`config.mk`:
```
export PLATFORM = asap7
export DESIGN_NAME = axi4lite_read_arbiter
export DESIGN_NICKNAME = d
export VERILOG_FILES = /design/src/rtl/axi4lite_read_arbiter.sv
export SDC_FILE = /design/constraint.sdc
export NUM_CORES = 1
export LEC_CHECK = 0
export BUFFER_PORTS_ARGS = -buffer_cell BUFx2_ASAP7_75t_R
export CORE_UTILIZATION = 30
export CORNER = TC
export CTS_CLUSTER_DIAMETER = 50
export CTS_CLUSTER_SIZE = 40
export DETAILED_ROUTE_END_ITERATION = 10
export GPL_TIMING_DRIVEN = 0
export HOLD_SLACK_MARGIN = 2.0
export PLACE_DENSITY = 0.64
export SYNTH_ARGS = -nofsm -noshare
export SYNTH_HDL_FRONTEND = slang
export SYNTH_SLANG_ARGS = --single-unit
```
`constraint.sdc`:
```
# times in ps, capacitances in fF
create_clock -name clk -period 380 [get_ports clk]
set_input_delay 0 -clock clk [delete_from_list [all_inputs] [get_ports clk]]
set_output_delay 0 -clock clk [all_outputs]
set_load 0.5 [all_outputs]
```
`src/rtl/axi4lite_read_arbiter.sv`:
```
// axi4lite_read_arbiter: shares one AXI4-lite read master between instruction fetch and load unit
module axi4lite_read_arbiter #(
  parameter int ADDR_WIDTH = 64,
  parameter int DATA_WIDTH = 64,
  parameter bit ROUND_ROBIN = 1'b1
) (
  input  logic                  clk,
  input  logic                  rst,
  input  logic                  if_arvalid,
  output logic                  if_arready,
  input  logic [ADDR_WIDTH-1:0] if_araddr,
  output logic                  if_rvalid,
  input  logic                  if_rready,
  output logic [DATA_WIDTH-1:0] if_rdata,
  output logic [1:0]            if_rresp,
  input  logic                  lsu_arvalid,
  output logic                  lsu_arready,
  input  logic [ADDR_WIDTH-1:0] lsu_araddr,
  output logic                  lsu_rvalid,
  input  logic                  lsu_rready,
  output logic [DATA_WIDTH-1:0] lsu_rdata,
  output logic [1:0]            lsu_rresp,
  output logic                  m_arvalid,
  input  logic                  m_arready,
  output logic [ADDR_WIDTH-1:0] m_araddr,
  output logic [2:0]            m_arprot,
  input  logic                  m_rvalid,
  output logic                  m_rready,
  input  logic [DATA_WIDTH-1:0] m_rdata,
  input  logic [1:0]            m_rresp
);
  typedef enum logic [1:0] {IDLE, ADDR, DATA} state_t;
  state_t state_q, state_d;
  logic grant_q, last_q;
  logic [ADDR_WIDTH-1:0] addr_q;
  logic pick_lsu, accept, in_data, if_sel, lsu_sel;
  // grant_q/last_q: 1 = LSU, 0 = IF
  assign pick_lsu = lsu_arvalid && (!if_arvalid || !ROUND_ROBIN || !last_q);
  assign accept = (state_q == IDLE) && !rst && (if_arvalid || lsu_arvalid);
  always_ff @(posedge clk) begin
    if (rst) begin
      state_q <= IDLE;
      grant_q <= 1'b0;
      last_q <= 1'b0;
      addr_q <= '0;
    end else begin
      state_q <= state_d;
      if (accept) begin
        grant_q <= pick_lsu;
        last_q <= pick_lsu;
        addr_q <= pick_lsu ? lsu_araddr : if_araddr;
      end
    end
  end
  always_comb begin
    in_data = state_q == DATA;
    if_sel = in_data && !grant_q;
    lsu_sel = in_data && grant_q;
    if_arready = accept && !pick_lsu;
    lsu_arready = accept && pick_lsu;
    m_arvalid = state_q == ADDR;
    m_araddr = addr_q;
    m_arprot = (state_q == ADDR && !grant_q) ? 3'b100 : 3'b000;
    m_rready = in_data && (grant_q ? lsu_rready : if_rready);
    if_rvalid = if_sel && m_rvalid;
    if_rdata = if_sel ? m_rdata : '0;
    if_rresp = if_sel ? m_rresp : 2'b00;
    lsu_rvalid = lsu_sel && m_rvalid;
    lsu_rdata = lsu_sel ? m_rdata : '0;
    lsu_rresp = lsu_sel ? m_rresp : 2'b00;
    state_d = (state_q == IDLE && accept) ? ADDR :
              (state_q == ADDR && m_arready) ? DATA :
              (in_data && m_rvalid && m_rready) ? IDLE : state_q;
  end
endmodule

```
Word level (Yosys, flattened, before mapping)
Index checks and enable logic that the tools add are counted.
{"block": "classes", "n_addsub": 0, "multipliers": 0, "div_mod_pow": 0, "n_lt_le_gt_ge": 0, "eq_ne": 2, "shift": 0, "mux": 10, "n_bitwise": 0, "reduce_logical": 25}
{"cell": "64-bit two-way mux", "count": 3}
{"cell": "1-bit logical AND", "count": 15}
{"cell": "2-bit two-way mux", "count": 4}
{"cell": "1-bit logical NOT", "count": 4}
{"cell": "3-bit two-way mux", "count": 1}
{"cell": "3-bit nonzero test", "count": 1}
{"cell": "2-bit by 1-bit == test with 1-bit output (second input constant)", "count": 1}
{"cell": "2-bit == test (second input constant)", "count": 1}
{"cell": "2-bit logical NOT", "count": 1}
{"cell": "1-bit logical OR", "count": 2}
{"cell": "1-bit two-way mux", "count": 2}
{"cell": "2-bit nonzero test", "count": 1}
{"cell": "2-bit OR reduction", "count": 1}
{"block": "totals", "reg_bits": 67, "latch_bits": 0, "ramBits": 0, "romBits": 0, "inputBits": 202, "output_inout_bits": 205, "memories": 0}

Longest topological paths before layout
Gate-level depths: netlist of run 1.
{"block": "logic_depth", "depth_word": 6, "mapped_depth": 6, "depth_no_buf": 4}

Least setup slack after synthesis of run 1
OpenSTA, ideal clock, no wires.
{"block": "synth_timing", "kind": "register -> register", "from": "register state_q[0]", "to": "register addr_q[28], in the netlist m_araddr[28]", "setup_time_ps": 20.4, "arrival_ps": 213.7, "required_time_ps": 359.6, "path_slack_ps": 145.9, "path_stages_with_launch": 6, "n_path_buf": 1, "cell_sequence": "DFFHQNx1 > OA211x2 > NOR2x2 > BUFx2 > AND2x2 > AO221x1"}
{"block": "synth_between", "elab_chain_cells": 3}
{"item": "start: declaration", "line_no": "33", "rtl": "state_t state_q, state_d;"}
{"item": "start signal: assignment", "line_no": "47", "rtl": "state_q <= state_d;"}
{"item": "2-bit logical NOT", "line_no": "39", "rtl": "assign accept = (state_q == IDLE) && !rst && (if_arvalid || lsu_arvalid);"}
{"item": "1-bit logical AND (2 in series)", "line_no": "39"}
{"item": "end signal: assignment", "line_no": "51", "rtl": "addr_q <= pick_lsu ? lsu_araddr : if_araddr;"}
{"item": "end: declaration", "line_no": "35", "rtl": "logic [ADDR_WIDTH-1:0] addr_q;"}
Every way passes these cells.
A chain may end at the register's enable or synchronous reset.

Worst setup path in the final report of run 1
{"block": "layout_timing", "from": "register state_q[1]", "to": "output lsu_rdata[33]"}
{"block": "layout_between", "elab_chain_cells": 3}
{"item": "2-bit == test", "line_no": "56", "rtl": "in_data = state_q == DATA;"}
{"item": "1-bit logical AND", "line_no": "58", "rtl": "lsu_sel = in_data && grant_q;"}
{"item": "64-bit two-way mux", "line_no": "69", "rtl": "lsu_rdata = lsu_sel ? m_rdata : '0;"}
{"item": "end: declaration", "line_no": "21", "rtl": "output logic [DATA_WIDTH-1:0] lsu_rdata,"}
Every way passes these cells.

==> impl_metrics.env, run 1 <==
export IMPL_track_usage_pct=11.47
export IMPL_clock_sinks=67
export IMPL_wire_per_inst_um=2.009
export IMPL_tightestPinTransition_ps=59.48
export IMPL_ir_drop_v=0.002265
export IMPL_die_area_sq_um=237.8
export IMPL_fmax_ghz=3.071
export IMPL_cts_tree="done"
export IMPL_top_level_ports=407
export IMPL_final_common_cell="BUFx2"
export IMPL_power_leakage_nw=121.9
export IMPL_cts_root_buf="BUFx4"
export IMPL_cts_htree_levels=3
export IMPL_wl_mm=2.610
export IMPL_postCtsSetupBuffers=0
export IMPL_grt_ovfl_total=0
export IMPL_area_growth_syn_to_layout_pct=108.8
export IMPL_cap_violations=0
export IMPL_route_vias_total=7603
export IMPL_nets=1398
export IMPL_fin_crit_ps=325.7
export IMPL_synth_top_area_share_pct=36.16
export IMPL_postSynthRegisterBits=67
export IMPL_dr_wl_m3_mm=1.166
export IMPL_final_hold_violation_count=0
export IMPL_arrival_ps=326
export IMPL_grt_pass1_vias=6837
export IMPL_die_h_um=15.42
export IMPL_finalPower_mw=0.6737
export IMPL_ctsLongestPathBuffers=2
export IMPL_path_max_fanout=10
export IMPL_synth_area_per_cell_sq_um=0.1206
export IMPL_place_gp_congestion=0.6199
export IMPL_reg2reg_from="state_q[0]"
export IMPL_grt_start_max_net_pins=14
export IMPL_fp_row_count=49
export IMPL_hp_class="in2reg"
export IMPL_hp_start="lsu_araddr[63]"
export IMPL_m2_length_um=807
export IMPL_path_class="reg2out"
export IMPL_detailed_place_hpwl_mm=1.770
export IMPL_ys_seq_area_share_pct=36.16
export IMPL_slew_viol_final=0
export IMPL_first_pass_iters=4
export IMPL_r2r_end="m_araddr[2]"
export IMPL_cp_start_kind="flip-flop"
export IMPL_grt_pass1_wl_mm=3.512
export IMPL_finalSetupViolCount=0
export IMPL_netlist_instances=448
export IMPL_fin_skew_ps=2.593
export IMPL_drt_vias_per_instance=5.853
export IMPL_synth_largest_area_cell="DFFHQNx1"
export IMPL_hold_end="m_araddr[63]"
export IMPL_coreArea_sq_um=177.2
export IMPL_clk_pin_slew_ps=27
export IMPL_drive_gt1_share_pct=83.01
export IMPL_crit_required_ps=380
export IMPL_reg2regPathDepth=6
export IMPL_route_m4_wl_um=441
export IMPL_die_w_um=15.42
export IMPL_rsz0062_at_grt="no"
export IMPL_drc_errors=0
export IMPL_status="completed"
export IMPL_end_kind="output port"
export IMPL_start_util_pct=30.50
export IMPL_timing_final_crit_share_pct=85.70
export IMPL_final_cell_mix="759 x BUFx2, 192 x AND2x2, 70 x INVx1"
export IMPL_ctsResizeCount=0
export IMPL_yosys_warnings=1
export IMPL_drt_initial_drc_count=180
export IMPL_finalSetupTns_ps=0
export IMPL_slew_headroom_pct=81.41
export IMPL_ys_types=18
export IMPL_diodes=0
export IMPL_clk_latency_ps=62
export IMPL_reg2reg_slack_ps=100
export IMPL_portBuffers=404
export IMPL_antenna_left=0
export IMPL_min_path_cells=5
export IMPL_synth_area_leaders="DFFHQNx1 36%, AND2x2 31%, AO221x1 15%"
export IMPL_numCtsBuffers=9
export IMPL_synth_area_sq_um=54.03
export IMPL_p_per_area_nw_per_um2=5971
how the worst max path moves through the flow:
stage / endpoint / cells after the start / slack, ps / start
6_report: lsu_rdata[33] / 6 / 54 / state_q[1]
5_1_grt: if_rdata[60] / 6 / 36 / state_q[1]
4_1_cts: if_rdata[60] / 6 / 52 / state_q[1]
3_5_place_dp: m_araddr[29] / 5 / 119 / state_q[0]
3_3_place_gp: m_araddr[62] / 5 / 119 / state_q[0]
2_1_floorplan: m_araddr[28] / 5 / 146 / state_q[0]
timing repair:
action | in CTS | in global routing
endpoints found under the setup margin | 0 | 0
hold buffers | 195 | 137
hold endpoints to repair | 67 | 67
registers in the layout, summed over array words and instances (netlist names):
| register | flops |
|---|---|
| state_q | 2 |
| m_araddr | 64 |
| last_q | 1 |
area by class of cell:
type | instances | area (sq um)
plain buffers | 36 | 3.164
clock buffers | 11 | 1.560
clock inverters | 5 | 0.6853
fillers | 851 | 64.34
inverters | 71 | 3.120
multi-input cells | 273 | 28.17
flip-flops and latches | 67 | 19.54
well taps | 98 | 2.858
tie cells | 2 | 0.08748
repair buffers | 736 | 53.65
worst max-delay path: stages (launching register included):
cell      delay, ps
DFFHQNx1         73
INVx1            32
AND3x1           38
BUFx2            36
BUFx2            37
AND2x2           27
BUFx2            18
report_power, final:
part / switching, mW / internal (mW)
Combinational: 0.0922 / 0.153
Sequential: 0.00825 / 0.244
Clock: 0.0884 / 0.0873
Total: 0.189 / 0.485
cell usage after synthesis:
| master | n |
|---|---|
| AO21x1 | 1 |
| TIELOx1 | 1 |
| BUFx3 | 5 |
| OR4x1 | 1 |
| BUFx2 | 23 |
| AND2x2 | 192 |
| BUFx6f | 4 |
| OA211x2 | 4 |
| INVx2 | 1 |
| BUFx4f | 4 |
| NOR2x2 | 1 |
| DFFHQNx1 | 67 |
| OA21x2 | 3 |
| AOI211x1 | 1 |
| INVx1 | 70 |
| AO221x1 | 56 |
| AND3x1 | 6 |
| AO222x2 | 8 |
through the flow:
stage	worst slack, ps	utilization [%]	hold slack, ps	cells	area, sq um
global route	36.46	63.69	3.219	1299	112.8
detailed placement	119.2	48.76	22.33	951	86.39
global placement	119.0	48.76	22.35	951	86.39
floorplan	145.9	-	-4.307	449	54.08
CTS	51.84	58.05	-31.03	1162	102.8
finish	54.32	63.69	7.108	1299	112.8
per-layer routing:
metal	up-vias	track usage [%]	share of wire (%)
M1	2955	-	-
M6	0	0	0
M3	770	20.20	45
M7	-	0	0
M2	3670	21.60	31
M4	208	9.244	17
M5	0	5.947	7.5
kinds of logic after synthesis:
kind of cell / share of synthesized area, %
AOI/OAI and AO/OA: 19.62
buffers and inverters: 11.63
other: 0.08095
and+or+nand+nor: 32.51
DFF: 36.16
Power figures use the tool's default switching activity.
==> run 2, diff against run 1 <==
--- a/config.mk
+++ b/config.mk
@@ -8,6 +8,7 @@
 export BUFFER_PORTS_ARGS = -buffer_cell BUFx2_ASAP7_75t_R
 export CORE_UTILIZATION = 30
 export CORNER = TC
+export CTS_BUF_LIST = BUFx4_ASAP7_75t_R
 export CTS_CLUSTER_DIAMETER = 50
 export CTS_CLUSTER_SIZE = 40
 export DETAILED_ROUTE_END_ITERATION = 10
==> impl_metrics.env, run 2 (synthesis results as in run 1) <==
export IMPL_status="completed"
export IMPL_grtUsagem2_pct=21.36
export IMPL_die_area_sq_um=237.8
export IMPL_wl_mm=2.624
export IMPL_clk_pin_slew_ps=27
export IMPL_grt_pass1_wl_mm=3.521
export IMPL_final_cell_mix="759 x BUFx2, 192 x AND2x2, 70 x INVx1"
export IMPL_power_leakage_nw=121.0
export IMPL_slew_viol_final=0
export IMPL_p_per_area_nw_per_um2=5685
export IMPL_clock_sinks=67
export IMPL_timing_final_crit_share_pct=85.69
export IMPL_final_common_cell="BUFx2"
export IMPL_numCtsBuffers=9
export IMPL_cp_start_kind="flip-flop"
export IMPL_diodes=0
export IMPL_final_core_util_pct=63.41
export IMPL_die_h_um=15.42
export IMPL_use_m3_pct=20.38
export IMPL_finalSetupTns_ps=0
export IMPL_path_max_fanout=10
export IMPL_m4_usage_pct=9.374
export IMPL_drt_initial_drc_count=194
export IMPL_wire_per_inst_um=2.020
export IMPL_ctsLongestPathBuffers=2
export IMPL_hp_class="in2reg"
export IMPL_fin_crit_ps=325.6
export IMPL_drt_vias_per_instance=5.856
export IMPL_detailed_place_hpwl_mm=1.770
export IMPL_fillCellCount=855
export IMPL_finalSetupViolCount=0
export IMPL_largest_reg_flops=64
export IMPL_fmax_ghz=3.071
export IMPL_first_pass_iters=4
export IMPL_coreArea_sq_um=177.2
export IMPL_die_w_um=15.42
export IMPL_place_gp_congestion=0.6199
export IMPL_tightestPinTransition_ps=59.48
export IMPL_end_kind="output port"
export IMPL_final_hold_violation_count=0
export IMPL_rsz0062_at_grt="no"
export IMPL_nets=1398
export IMPL_ctsResizeCount=0
export IMPL_cts_htree_levels=3
export IMPL_portBuffers=404
export IMPL_cap_violations=0
export IMPL_grt_start_max_net_pins=14
export IMPL_clk_latency_ps=62
export IMPL_cts_tree="done"
export IMPL_crit_required_ps=380
export IMPL_antenna_left=0
export IMPL_path_class="reg2out"
export IMPL_ir_drop_v=0.001987
export IMPL_grt_busiest_layer="M2"
export IMPL_area_growth_syn_to_layout_pct=107.9
export IMPL_start_util_pct=30.50
export IMPL_slew_headroom_pct=81.41
export IMPL_track_usage_pct=11.48
export IMPL_multi_input_area_sq_um=28.17
export IMPL_drive_gt1_share_pct=83.01
export IMPL_postCtsSetupBuffers=0
export IMPL_fin_skew_ps=2.749
export IMPL_grt_pass1_vias=6875
export IMPL_arrival_ps=326
export IMPL_cts_root_buf="BUFx4"
export IMPL_top_level_ports=407
export IMPL_grt_ovfl_total=0
export IMPL_route_vias_total=7607
export IMPL_ff_latch_area_sq_um=19.54
export IMPL_fp_row_count=49
export IMPL_drc_errors=0
[run 2: cell count changes in the layout (fill, tap and decap cells not counted), sizes merged]
cell  change
BUF       -2
INV       +2
[run 2: worst paths after layout]
check / start / endpoint / slack, ps / depth (start not counted)
setup / recovery: state_q[1] / lsu_rdata[36] / 54 / 6
hold / removal: lsu_araddr[63] / m_araddr[63] / 7 / 5
setup reg to reg: state_q[0] / m_araddr[2] / 99 / 6
hold reg to reg: m_araddr[50] / m_araddr[50] / 88 / 3
[run 2: stage by stage]
step | hold slack [ps] | setup WS, ps | instance area [sq um] | std cells | total power [mW]
after floorplan | -4.307 | 145.9 | 54.08 | 449 | 0.3422
final | 6.769 | 54.38 | 112.3 | 1299 | 0.6386
after global routing | 3.072 | 36.42 | 112.3 | 1299 | 0.6578
after detailed placement | 22.33 | 119.2 | 86.39 | 951 | 0.4304
after global placement | 22.35 | 119.0 | 86.39 | 951 | 0.4305
after CTS | -31.03 | 51.84 | 102.4 | 1162 | 0.6097
[run 2: repair_timing]
| action | in CTS | in global routing |
|---|---|---|
| hold buffers | 195 | 137 |
| setup endpoints to repair | 0 | 0 |
| hold endpoints to repair | 67 | 67 |
[run 2: final cells by class]
| class | count | area share, % |
|---|---|---|
| flip-flops and latches | 67 | 17.39 |
| clock buffers | 9 | 0.8177 |
| plain buffers | 36 | 2.816 |
| well taps | 98 | 2.544 |
| clock inverters | 7 | 0.7398 |
| tie cells | 2 | 0.07787 |
| repair buffers | 736 | 47.76 |
| inverters | 71 | 2.777 |
| multi-input cells | 273 | 25.07 |
[run 2: critical path, cell delays in order (launching register included)]
cell      delay (ps)
DFFHQNx1          73
INVx1             32
AND3x1            38
BUFx2             36
BUFx2             37
AND2x2            27
BUFx2             17
[run 2: power by group]
group,switching (mW),internal [mW],total [mW]
clock,0.0883,0.0522,0.140
combinational,0.0922,0.153,0.246
sequential,0.00836,0.244,0.252
[run 2: per-layer routing]
| layer | wire length (um) | part of all wire [%] |
|---|---|---|
| M2 | 803 | 31 |
| M6 | 0 | 0 |
| M7 | 0 | 0 |
| M4 | 447 | 17 |
| M5 | 210 | 8.0 |
| M3 | 1162 | 44 |
==> run 3, diff against run 2 <==
--- a/config.mk
+++ b/config.mk
@@ -8,13 +8,14 @@
 export BUFFER_PORTS_ARGS = -buffer_cell BUFx2_ASAP7_75t_R
 export CORE_UTILIZATION = 30
 export CORNER = TC
-export CTS_BUF_LIST = BUFx4_ASAP7_75t_R
+export CTS_BUF_LIST = BUFx8_ASAP7_75t_R BUFx16f_ASAP7_75t_R
 export CTS_CLUSTER_DIAMETER = 50
 export CTS_CLUSTER_SIZE = 40
 export DETAILED_ROUTE_END_ITERATION = 10
 export GPL_TIMING_DRIVEN = 0
 export HOLD_SLACK_MARGIN = 2.0
-export PLACE_DENSITY = 0.64
+export PLACE_DENSITY = 0.7
+export SETUP_SLACK_MARGIN = 30.0
 export SYNTH_ARGS = -nofsm -noshare
 export SYNTH_HDL_FRONTEND = slang
 export SYNTH_SLANG_ARGS = --single-unit
==> impl_metrics.env, run 3 (synthesis results as in run 1) <==
export IMPL_fin_crit_ps=314.6
export IMPL_wl_mm=2.539
export IMPL_clk_pin_slew_ps=16
export IMPL_coreArea_sq_um=177.2
export IMPL_clock_sinks=67
export IMPL_place_gp_congestion=0.6303
export IMPL_crit_top_cell="BUFx2"
export IMPL_multi_input_area_sq_um=28.17
export IMPL_cp_num_buf_inv=4
export IMPL_cpPeakStageDelay_ps=70
export IMPL_final_common_cell="BUFx2"
export IMPL_cts_tree="done"
export IMPL_drc_errors=0
export IMPL_drt_vias_per_instance=6.056
export IMPL_antenna_left=0
export IMPL_status="completed"
export IMPL_top_level_ports=407
export IMPL_finalSetupTns_ps=0
export IMPL_portBuffers=404
export IMPL_die_area_sq_um=237.8
export IMPL_fp_row_count=49
export IMPL_area_growth_syn_to_layout_pct=100.4
export IMPL_p_per_area_nw_per_um2=6474
export IMPL_cts_root_buf="BUFx8"
export IMPL_grt_ovfl_total=0
export IMPL_end_kind="output port"
export IMPL_drive_gt1_share_pct=81.98
export IMPL_start_util_pct=30.50
export IMPL_grt_pass1_wl_mm=3.458
export IMPL_stdcell_area_sq_um=108.3
export IMPL_crit_path_cell_trace="INVx1 > AND3x1 > BUFx2 > BUFx2 > AND2x2 > BUFx2"
export IMPL_final_core_util_pct=61.10
export IMPL_final_cell_mix="690 x BUFx2, 192 x AND2x2, 70 x INVx1"
export IMPL_placed_cell_area_sq_um=86.39
export IMPL_m2_length_um=771
export IMPL_fillCellCount=853
export IMPL_hp_class="in2reg"
export IMPL_diodes=0
export IMPL_crit_required_ps=380
export IMPL_drt_initial_drc_count=223
export IMPL_route_vias_total=7449
export IMPL_cap_violations=0
export IMPL_grt_start_max_net_pins=13
export IMPL_die_w_um=15.42
export IMPL_clk_latency_ps=53
export IMPL_numCtsBuffers=9
export IMPL_path_class="reg2out"
export IMPL_fin_ws_ps=65.36
export IMPL_final_hold_violation_count=0
export IMPL_slew_viol_final=0
export IMPL_timing_final_crit_share_pct=82.80
export IMPL_track_usage_pct=11.23
export IMPL_first_pass_iters=4
export IMPL_ff_latch_area_sq_um=19.54
export IMPL_detailed_place_hpwl_mm=1.770
export IMPL_cpMaxStageDelayCell="DFFHQNx1"
export IMPL_path_max_fanout=10
export IMPL_finalSetupViolCount=0
export IMPL_tightestPinTransition_ps=59.78
export IMPL_wire_per_inst_um=2.064
export IMPL_slew_headroom_pct=81.32
export IMPL_dr_wl_m3_mm=1.146
export IMPL_rsz0062_at_grt="no"
export IMPL_crit_family="buffers and inverters"
export IMPL_route_m4_wl_um=428
export IMPL_ctsLongestPathBuffers=2
export IMPL_power_leakage_nw=118.1
export IMPL_largest_reg_flops=64
export IMPL_ir_drop_v=0.003022
export IMPL_cts_htree_levels=3
export IMPL_finalPower_mw=0.7008
export IMPL_pre_cts_slack_ps=114.5
export IMPL_fin_skew_ps=2.815
export IMPL_nets=1329
export IMPL_cp_start_kind="flip-flop"
export IMPL_die_h_um=15.42
export IMPL_arrival_ps=315
export IMPL_fmax_ghz=3.178
export IMPL_grt_pass1_vias=6833
run 3: cell count changes in the layout (fill, tap and decap cells not counted):
cell	delta
INVx6	-1
BUFx8	+10
CKINVDCx5p33	-1
BUFx4	-9
INVx4	-1
BUFx16f	+2
BUFx2	-69
run 3: path summary, 6_finish.rpt:
| check | from | slack, ps | end | cells after the start |
|---|---|---|---|---|
| worst max-delay path | state_q[1] | 65 | lsu_rdata[60] | 6 |
| worst min-delay path | if_araddr[19] | 6 | m_araddr[19] | 4 |
| worst max register to register | state_q[0] | 102 | m_araddr[61] | 6 |
| worst min register to register | m_araddr[36] | 89 | m_araddr[36] | 3 |
run 3: final cells by class:
class,count,share of cell area [%]
tap,98,2.640
inverter,71,2.882
clock inverter,4,0.2828
multi-input combinational,273,26.02
tie,2,0.08081
timing repair buffer,667,44.92
sequential,67,18.05
buffer,36,2.923
clock buffer,12,2.209
run 3: metal layers:
metal	track usage, %	up-vias	part of all wire [%]
M1	-	2817	-
M2	20.24	3573	30
M3	21.24	829	45
M4	8.200	228	17
M5	5.761	2	7.6
M6	0	0	0
M7	0	-	0
run 3: power breakdown:
part / switching (mW) / internal [mW] / total [mW]
registers: 0.00853 / 0.246 / 0.255
clock network: 0.0841 / 0.129 / 0.213
logic: 0.0889 / 0.144 / 0.233
total: 0.182 / 0.519 / 0.701
run 3: worst reg2reg max path: stages, from the launching register on:
cell and delay [ps]:
DFFHQNx1 73, OA211x2 57, NOR2x2 27, BUFx2 41
AND2x2 27, AO221x1 22, BUFx2 20
run 3: what timing repair did:
| item | 4_1_cts | 5_1_grt |
|---|---|---|
| gates resized for setup | 0 | 0 |
| hold buffers | 195 | 68 |
| endpoints found under the hold margin | 67 | 67 |
| setup buffers | 0 | 0 |
run 3: through the flow:
| stage | std cells | hold WS (ps) |
|---|---|---|
| finish | 1230 | 6.114 |
| global route | 1230 | 4.094 |
| CTS | 1162 | -19.62 |
| detailed placement | 951 | 22.90 |
| global placement | 951 | 22.06 |
| floorplan | 449 | -4.307 |
